File: src/rtl/ticket_change_dispenser.sv
// Ticket/change dispenser: latches the fare totals, issues tickets one at a time over
// valid/ready, then pays the change out largest coin first and pulses done.
module ticket_change_dispenser #(
  parameter logic [5:0] DENOM_0 = 6'd50,
  parameter logic [5:0] DENOM_1 = 6'd10,
  parameter logic [5:0] DENOM_2 = 6'd5,
  parameter logic [5:0] DENOM_3 = 6'd1
) (
  input  logic       clk,
  input  logic       reset,
  input  logic       start,
  input  logic [7:0] total_money,
  input  logic [7:0] cost_of_ticket,
  input  logic [2:0] ticket_count,
  output logic       busy,
  output logic       ticket_valid,
  input  logic       ticket_ready,
  output logic       coin_valid,
  output logic [5:0] coin_value,
  input  logic       coin_ready,
  output logic [7:0] change_total,
  output logic       done,
  output logic       error
);

  typedef enum logic [1:0] {IDLE, TICKET, CHANGE, DONE} state_t;

  state_t     state_q, state_d;
  logic [7:0] remaining_q, remaining_d;
  logic [2:0] tkt_left_q, tkt_left_d;
  logic [7:0] change_total_q, change_total_d;
  logic       error_q, error_d;
  logic [5:0] coin_pick;

  // Greedy denomination choice, decoded from the registered remaining amount.
  always_comb begin
    if (remaining_q >= {2'b00, DENOM_0})      coin_pick = DENOM_0;
    else if (remaining_q >= {2'b00, DENOM_1}) coin_pick = DENOM_1;
    else if (remaining_q >= {2'b00, DENOM_2}) coin_pick = DENOM_2;
    else                                      coin_pick = DENOM_3;
  end

  always_comb begin
    state_d        = state_q;
    remaining_d    = remaining_q;
    tkt_left_d     = tkt_left_q;
    change_total_d = change_total_q;
    error_d        = 1'b0;
    ticket_valid   = 1'b0;
    coin_valid     = 1'b0;
    coin_value     = 6'd0;
    done           = 1'b0;
    case (state_q)
      IDLE: begin
        if (start) begin
          if (total_money >= cost_of_ticket) begin
            remaining_d    = total_money - cost_of_ticket;
            change_total_d = total_money - cost_of_ticket;
            tkt_left_d     = ticket_count;
            state_d        = (ticket_count != 3'd0) ? TICKET : CHANGE;
          end else begin
            error_d = 1'b1;
          end
        end
      end
      TICKET: begin
        ticket_valid = 1'b1;
        if (ticket_ready) begin
          tkt_left_d = tkt_left_q - 3'd1;
          // With no change owed, the last ticket goes straight to DONE to save a cycle.
          if (tkt_left_q == 3'd1)
            state_d = (remaining_q == 8'd0) ? DONE : CHANGE;
        end
      end
      CHANGE: begin
        if (remaining_q == 8'd0) begin
          state_d = DONE;
        end else begin
          coin_valid = 1'b1;
          coin_value = coin_pick;
          if (coin_ready)
            remaining_d = remaining_q - {2'b00, coin_pick};
        end
      end
      DONE: begin
        done    = 1'b1;
        state_d = IDLE;
      end
      default: state_d = IDLE;
    endcase
  end

  always_ff @(posedge clk) begin
    if (reset) begin
      state_q        <= IDLE;
      remaining_q    <= 8'd0;
      tkt_left_q     <= 3'd0;
      change_total_q <= 8'd0;
      error_q        <= 1'b0;
    end else begin
      state_q        <= state_d;
      remaining_q    <= remaining_d;
      tkt_left_q     <= tkt_left_d;
      change_total_q <= change_total_d;
      error_q        <= error_d;
    end
  end

  assign busy         = (state_q != IDLE);
  assign change_total = change_total_q;
  assign error        = error_q;

endmodule

File: config.mk
export PLATFORM = ihp-sg13g2
export DESIGN_NAME = ticket_change_dispenser
export DESIGN_NICKNAME = d
export VERILOG_FILES = /design/src/rtl/ticket_change_dispenser.sv
export SDC_FILE = /design/constraint.sdc
export NUM_CORES = 1
export LEC_CHECK = 0
export BUFFER_PORTS_ARGS = -buffer_cell sg13g2_buf_2
export CORE_MARGIN = 20
export CORE_UTILIZATION = 35
export CTS_CLUSTER_SIZE = 8
export DETAILED_ROUTE_END_ITERATION = 10
export GPL_TIMING_DRIVEN = 0
export PLACE_DENSITY = 0.52
export SKIP_LAST_GASP = 1
export SLEW_MARGIN = 20
export SYNTH_ARGS = -nofsm -noshare
export SYNTH_HDL_FRONTEND = slang
export SYNTH_SLANG_ARGS = --single-unit
File: constraint.sdc
create_clock -name clk -period 3.84 [get_ports clk]
set_input_delay 0.384 -clock clk [delete_from_list [all_inputs] [get_ports clk]]
set_output_delay 0.384 -clock clk [all_outputs]
set_load 0.03 [all_outputs]
==> results of run 1 <==
-- layer usage --
layer   part of all wire (%)  global-route usage [%]  vias to the layer above
Metal1                     -                       -                     1230
Metal3                    46                    9.98                       39
Metal2                    50                    14.5                     1026
Metal4                   3.4                       0                        2
Metal5                 0.087                       0                        -
-- state kept, by name, summed over array words and instances, names as in the netlist --
name,flops
remaining_q,8
state_q,2
error,1
tkt_left_q,3
change_total,8
-- power by group through the flow --
stage	Combinational, µW	Clock [µW]	Sequential, µW
after CTS	262	112	357
final	262	107	357
after global placement	252	0	361
after global routing	290	119	359
after detailed placement	261	0	362
after floorplan	176	0	367
-- synth_stat cells, types with 11 or more instances --
master            n  area (µm²)
sg13g2_nor2b_1   11        99.8
sg13g2_dfrbpq_1  22        1080
sg13g2_nand2b_1  21         191
sg13g2_nand2_1   20         145
sg13g2_a221oi_1  11         160
sg13g2_inv_1     16        87.1
sg13g2_nand3_1   15         136
sg13g2_nor3_1    19         172
sg13g2_nor2_1    32         232
sg13g2_buf_1     11        79.8
sg13g2_a21oi_1   26         236
sg13g2_o21ai_1   26         236
-- worst max path at each step --
stage                          to  cells past startpoint           start
finish              coin_value[3]                      8      state_q[1]
global route        coin_value[3]                      8      state_q[1]
detailed placement  tkt_left_q[1]                     10  total_money[0]
floorplan           tkt_left_q[1]                      8  total_money[0]
CTS                 coin_value[3]                      8      state_q[1]
global placement    tkt_left_q[1]                      8  total_money[0]
-- per-stage QoR --
step	utilization, %	total power [µW]	worst slack, ns	std cells
final	44.5	726	1.85	390
after global routing	44.5	769	1.75	390
after CTS	44.5	731	1.84	390
after detailed placement	43.7	622	1.85	383
after global placement	42.5	613	1.93	367
after floorplan	-	543	2.35	326
-- worst max-delay path: stages (launching register included) --
cell             delay (ns)
sg13g2_dfrbpq_1        0.18
sg13g2_buf_4           0.08
sg13g2_buf_1           0.16
sg13g2_nand2b_1        0.23
sg13g2_buf_1           0.14
sg13g2_buf_1           0.16
sg13g2_nor2_1          0.17
sg13g2_and3_1          0.16
sg13g2_buf_2           0.12
-- final cells by class --
class                   instances  area, µm²  area share, %
clock inverters                 2       10.9          0.239
multi-input cells             247       2460           54.1
plain buffers                  19        194           4.26
tie cells                      22        160           3.51
clock buffers                   5       72.6           1.59
flip-flops and latches         22       1080           23.7
repair buffers                 57        488           10.7
inverters                      16       87.1           1.91
-- cells by family (layout without fill, tap and decap cells) --
family | count (synthesis) | count (layout) | share of synthesized area (%)
other cells | 1 | 22 | 0.189
buf+inv | 35 | 99 | 7.34
compound gates | 70 | 70 | 18.6
mux | 5 | 5 | 2.37
simple gates | 159 | 159 | 38.4
flops | 22 | 22 | 28.1
xor+xnor | 13 | 13 | 4.93
-- layout by cell type, fill, tap and decap left out, types with 3 or more instances in the layout --
master and instances:
sg13g2_tiehi 22, sg13g2_buf_2 43, sg13g2_nor2_1 32, sg13g2_dfrbpq_1 22, sg13g2_o21ai_1 26, sg13g2_xor2_1 4
sg13g2_mux2_1 5, sg13g2_nor4_1 8, sg13g2_xnor2_1 9, sg13g2_nor2b_1 11, sg13g2_a221oi_1 11, sg13g2_and2_1 4
sg13g2_nor3_1 19, sg13g2_nand2b_1 21, sg13g2_nand2_1 20, sg13g2_buf_1 27, sg13g2_nand3b_1 4, sg13g2_a22oi_1 4
sg13g2_a21o_1 3, sg13g2_nor3_2 4, sg13g2_inv_1 18, sg13g2_buf_4 10, sg13g2_nand3_1 15, sg13g2_or2_1 4
sg13g2_a21oi_1 26, sg13g2_or3_1 6
==> impl_results.rst, run 1 <==
.. list-table::
   :header-rows: 1

   * - Metric
     - Value
   * - Crit share post-route
     - 51.7%
   * - Synthesized flop and latch total
     - 22
   * - Setup repair after global routing missed its margin
     - no
   * - Type of element launching the critical path
     - register
   * - Detailed-route wire length per cell
     - 23.6 µm
   * - Total of fill cells in the finished design
     - 688
   * - Die Y-Extent
     - 145 µm
   * - Register share of total power
     - 49.2%
   * - Switching power share of the total
     - 31.0%
   * - Most used DFF post-synth
     - sg13g2_dfrbpq_1
   * - Final wirelength
     - 9190 µm
   * - Number of I/O pins
     - 43
   * - Worst VDD drop
     - 1.11 mV
   * - Clock period minus final worst setup slack
     - 1.99 ns
   * - Placed cell areas
     - 0.00447 mm²
   * - Buffer depth of the longest clock path
     - 2
   * - Synth Area per Inst
     - 12.6 µm²
   * - Number of antenna-violating nets in the routed design
     - 0
   * - Setup Buffers After CTS
     - 0
   * - Global-route wire length before repair
     - 14400 µm
   * - Worst skew pair latency
     - 0.20 ns
   * - H-tree levels
     - 2
   * - Post-synthesis cell area
     - 0.00383 mm²
   * - R2R setup slack
     - 2.05 ns
   * - Number of nets in the layout
     - 414
   * - Crit path capture type
     - output pin
   * - Proportion of power drawn by the clock network
     - 14.7%
   * - CTS tree
     - done
   * - Clock root buffer
     - sg13g2_buf_4
   * - Worst r2r dst
     - remaining_q[3]
   * - Design Area, Final
     - 0.00455 mm²
   * - Comb power frac
     - 36.1%
   * - Placement row count
     - 26
   * - End point of the worst hold path
     - change_total[5]
   * - CORE AREA
     - 0.0102 mm²
   * - Drt via density
     - 5.89
   * - Data arrival time at the worst-slack endpoint
     - 1.60 ns
   * - P_sw
     - 225 µW
   * - Inserted Clock Buffers
     - 5
   * - R2r worst-path depth
     - 12
   * - Fraction of layout cells with a size suffix above 1
     - 16.4%
   * - DRC violation count after routing
     - 0
   * - Number of warning messages in the yosys log
     - 1
   * - Vias in the first global route
     - 2348
   * - Min-Delay Startpoint
     - change_total[5]
   * - Pins over their fanout limit
     - 0
   * - Clock skew
     - 0.00742 ns
   * - Start-to-end type of the worst setup path
     - reg -> out
   * - Max-cap viol count
     - 0
   * - Sinks on the clock net
     - 22
   * - RePlAce Congestion
     - 0.503
   * - Routed length on Metal4
     - 317 µm
   * - Leak
     - 0.365 µW
   * - Number of hold violations in the final report
     - 0
   * - Critical register-to-register path startpoint
     - remaining_q[5]
   * - Well tap count
     - 0
   * - Class of the tightest hold or removal check
     - reg -> reg
   * - Wire length on Metal3
     - 4230 µm
   * - Area Growth Syn to Fin
     - 18.9%
   * - Number of gates given a new drive strength after cts
     - 0
   * - Actual transition at the worst max-transition pin
     - 0.309 ns
   * - Port Buffers
     - 41
   * - All-layer global routing usage
     - 5.99%
   * - Die boundary width
     - 145 µm
   * - Total count of max-transition violations in the final report
     - 0
   * - Pin count of the biggest net entering global routing
     - 9
   * - Internal power component
     - 501 µW
   * - Count of inserted antenna diode cells
     - 0
   * - Number of antenna violations at the first check in global routing
     - 0
   * - Die outline area
     - 0.0209 mm²
   * - Cells after Synth
     - 305
   * - Run status
     - finished, final reports clean
   * - Via Count
     - 2297
   * - HPWL after detailed placement
     - 7560 µm
   * - CTS clk-pin slew, worst paths
     - 0.05 ns
   * - Worst relative slew slack
     - 87.7%
   * - Max FO, Critical Path
     - 8
   * - Initial core utilization
     - 37.4%
   * - Distinct cell type count after synthesis
     - 36
   * - Endpoints failing setup
     - 0
   * - Highest clock rate
     - 0.504 GHz
   * - Initial drt markers
     - 145
   * - Length of the first detailed-routing pass in iterations
     - 4
   * - Cell depth of the worst min-delay path
     - 2
   * - Data required time at the worst endpoint
     - 3.46 ns
   * - Ratio of total power to cell area
     - 160 mW/mm²
   * - Total routed wire length on the Metal2 layer
     - 4640 µm
   * - Grt total ovfl
     - 0
   * - Sequential cell area fraction in the yosys report
     - 28.1%
   * - Hold-fix buffers at CTS
     - 0
   * - Worst hold slack
     - 0.292 ns
   * - Total Neg Setup Slack
     - 0 ns
Note: power is estimated with default switching activity, not from simulation.
==> inputs of run 2 (changes only) <==
- ABC_AREA: default -> 1
- PLACE_DENSITY: 0.52 -> 0.53
- clock period: 3.84 -> 1.9 ns (I/O delays scaled with it)
==> run 2 against run 1 <==
Against the previous run:
- register-to-register slack worse by 1.7 ns
- sequential power grew to 2.6 times the previous value
- critical path depth is the same
- core utilization increased by 0.62 points
- critical path type unchanged
- largest cell class unchanged
==> impl_results.rst, run 2 <==
.. list-table::
   :header-rows: 1

   * - Metric
     - Value
   * - Most common cell after layout, fill and taps aside
     - sg13g2_nor2_1
   * - Max-cap viol count
     - 0 (unchanged)
   * - R2r worst-path depth
     - 13 (+1)
   * - Fraction of synthesized cell area taken by the top area cell type
     - 32.7% (+4.5 points)
   * - Actual transition at the worst max-transition pin
     - 0.287 ns (-0.0220 ns)
   * - Inst Count DP
     - 335 (-13%)
   * - End point of the worst hold path
     - change_total[5]
   * - Clock period minus final worst setup slack
     - 1.63 ns
   * - Pre-CTS setup slack
     - 0.108 ns (-1.74 ns)
   * - Number of hold violations in the final report
     - 0 (unchanged)
   * - Endpoints failing setup
     - 0 (unchanged)
   * - Initial core utilization
     - 37.7% (+0.29 points)
   * - Cell types with the largest area share after synthesis
     - sg13g2_dfrbpq_1 (33%), sg13g2_nor2_1 (11%), sg13g2_nand2_1 (8.6%)
   * - Crit share post-route
     - 85.7%
   * - Total Neg Setup Slack
     - 0 ns (unchanged)
   * - List of cells traversed by the critical path
     - inv_1 > nor2_2 > inv_1 > buf_1 > buf_1 > nor2_1 > buf_1 > buf_2
   * - All-layer global routing usage
     - 5.03% (-0.96 points)
   * - Die Y-Extent
     - 137 µm (-5.2%)
   * - Slowest cell delay on critical path
     - 0.23 ns (about the same)
   * - Cell depth of the worst min-delay path
     - 2 (unchanged)
   * - Pins over their fanout limit
     - 0 (unchanged)
   * - Number of antenna violations at the first check in global routing
     - 0 (unchanged)
   * - Type of element launching the critical path
     - register
   * - Worst relative slew slack
     - 88.6% (+0.88 points)
   * - Number of antenna-violating nets in the routed design
     - 0 (unchanged)
   * - Vias in the first global route
     - 1867 (-20%)
   * - Pin count of the biggest net entering global routing
     - 9 (unchanged)
   * - Detailed-route wire length per cell
     - 19.1 µm (-19%)
   * - Global routing Metal2 resource utilization
     - 11.4% (-3.0 points)
   * - Drt via density
     - 5.03 (-15%)
   * - Cell occurring most often along the worst timing path
     - sg13g2_buf_1
   * - Number of warning messages in the yosys log
     - 1 (unchanged)
   * - Inserted Clock Buffers
     - 5 (unchanged)
   * - Sinks on the clock net
     - 22 (unchanged)
   * - Clock root buffer
     - sg13g2_buf_4
   * - Post-synthesis cell area
     - 0.00330 mm² (-14%)
   * - Crit path capture type
     - output pin
   * - R2R setup slack
     - 0.32 ns (-1.73 ns)
   * - Number of nets in the layout
     - 366 (-12%)
   * - Die boundary width
     - 137 µm (-5.2%)
   * - Initial drt markers
     - 75 (-48%)
   * - Max FO, Critical Path
     - 8 (unchanged)
   * - Leak
     - 0.312 µW (-14%)
   * - CORE AREA
     - 0.00875 mm² (-14%)
   * - Grt total ovfl
     - 0 (unchanged)
   * - Port Buffers
     - 41 (unchanged)
   * - CTS clk-pin slew, worst paths
     - 0.04 ns (about the same)
   * - Most used DFF post-synth
     - sg13g2_dfrbpq_1
   * - Count of inserted antenna diode cells
     - 0 (unchanged)
   * - Critical register-to-register path startpoint
     - remaining_q[1]
   * - Metal4 track demand over resource in global routing
     - 0% (unchanged)
   * - GRT Metal3 Usage
     - 8.94% (-1.0 points)
   * - Global-route wire length before repair
     - 10800 µm (-25%)
   * - Setup Buffers After CTS
     - 0 (unchanged)
   * - DRC violation count after routing
     - 0 (unchanged)
   * - Sequential cell area fraction in the yosys report
     - 32.7% (+4.5 points)
   * - Worst setup slack after layout
     - 0.272 ns (-1.58 ns)
   * - Worst skew pair latency
     - 0.19 ns (about the same)
   * - Run status
     - finished, final reports clean
   * - Worst VDD drop
     - 6.17 mV (+450%)
   * - Total count of max-transition violations in the final report
     - 0 (unchanged)
   * - Via Count
     - 1719 (-25%)
   * - CTS tree
     - done
   * - Fraction of layout cells with a size suffix above 1
     - 26.6% (+10 points)
   * - Placement row count
     - 24 (-7.7%)
   * - Synth Area per Inst
     - 12.3 µm² (-1.9%)
   * - Cell type contributing the most total cell area after synthesis
     - sg13g2_dfrbpq_1
   * - Cell with the largest stage delay on the worst path
     - sg13g2_dfrbpq_1
   * - Synthesized flop and latch total
     - 22 (unchanged)
   * - Data arrival time at the worst-slack endpoint
     - 1.44 ns (-0.16 ns)
   * - Most common cell in the netlist
     - sg13g2_nor2_1
   * - Well tap count
     - 0 (unchanged)
   * - Most frequent cells after synthesis
     - sg13g2_nor2_1 (52), sg13g2_nand2_1 (39), sg13g2_inv_1 (24)
   * - Cell family contributing the most delay on the critical path
     - buffers and inverters
   * - Most Crowded Layer GR
     - Metal2
   * - Start-to-end type of the worst setup path
     - reg -> out
   * - Data required time at the worst endpoint
     - 1.71 ns (-1.75 ns)
   * - Area Growth Syn to Fin
     - 19.6%
   * - Class of the tightest hold or removal check
     - in -> reg
   * - Highest clock rate
     - 0.614 GHz
   * - Distinct cell type count after synthesis
     - 30 (-17%)
   * - Most frequent cells in the layout
     - sg13g2_nor2_1 (51), sg13g2_buf_2 (42), sg13g2_nand2_1 (39)
   * - Die outline area
     - 0.0188 mm² (-10%)
   * - Cells after Synth
     - 268 (-12%)
   * - Buffer depth of the longest clock path
     - 2 (unchanged)
   * - HPWL after detailed placement
     - 5480 µm (-28%)
   * - Clock skew
     - 0.00342 ns (-0.00400 ns)
   * - Final wirelength
     - 6540 µm (-29%)
   * - Worst r2r dst
     - remaining_q[7]
   * - Number of cells in the finished layout apart from fillers
     - 342 (-12%)
   * - Worst path bufs/invs
     - 6 (+1)
   * - Setup repair after global routing missed its margin
     - no
   * - RePlAce Congestion
     - 0.512 (+1.7%)
   * - H-tree levels
     - 2 (unchanged)
   * - Ratio of total power to cell area
     - 614 mW/mm² (+290%)
   * - Length of the first detailed-routing pass in iterations
     - 4 (unchanged)
   * - Min-Delay Startpoint
     - reset
   * - Number of I/O pins
     - 43 (unchanged)
## run 2: worst max path at each step
stage                            startpoint         endpoint  slack [ns]  cells after the start
after global placement    cost_of_ticket[0]  change_total[7]        0.24                     19
after global routing         remaining_q[1]   remaining_q[7]        0.14                     13
after CTS                        state_q[1]    coin_value[5]         0.1                      8
final                            state_q[1]    coin_value[5]        0.27                      8
after floorplan                  state_q[1]   remaining_q[7]        0.46                     10
after detailed placement  cost_of_ticket[0]       state_q[0]        0.11                     20
## run 2: per-stage QoR
step,hold slack [ns],util (%),total power [µW],instance area [µm²]
finish,0.176,45.1,2430,3950
global placement,0.321,43.7,2210,3820
global route,0.178,45.1,2630,3950
detailed placement,0.322,44.1,2230,3860
CTS,0.179,45.1,2440,3940
floorplan,0.305,-,1890,3450
## run 2: layout make-up
cell class | count | area (µm²)
flip-flops and latches | 22 | 1080
inverters | 28 | 167
tie cells | 22 | 160
multi-input cells | 212 | 2000
clock buffers | 5 | 72.6
clock inverters | 2 | 10.9
plain buffers | 5 | 54.4
fillers | 579 | 4800
repair buffers | 46 | 408
## run 2: kinds of logic after synthesis
family | count (synthesis) | synth area share (%)
simple gates | 171 | 46.1
buf+inv | 33 | 6.71
compound gates | 25 | 7.25
flops | 22 | 32.7
xor+xnor | 16 | 7.04
other cells | 1 | 0.220
## run 2: repair_timing
item	CTS	global route
resized for setup	0	1
endpoints found under the setup margin	0	1
hold buffers	0	0
## run 2: per-layer routing
layer   wire (µm)  vias to the layer above
Metal4         40                        0
Metal1          -                      993
Metal2       3390                      716
Metal3       3110                       10
Metal5          0                        -
## run 2: where the power goes
| part | internal [µW] | switching [µW] | total [µW] |
|---|---|---|---|
| logic | 481 | 819 | 1300 |
| clock network | 100 | 110 | 211 |
| registers | 827 | 87.7 | 914 |
| total | 1410 | 1020 | 2430 |
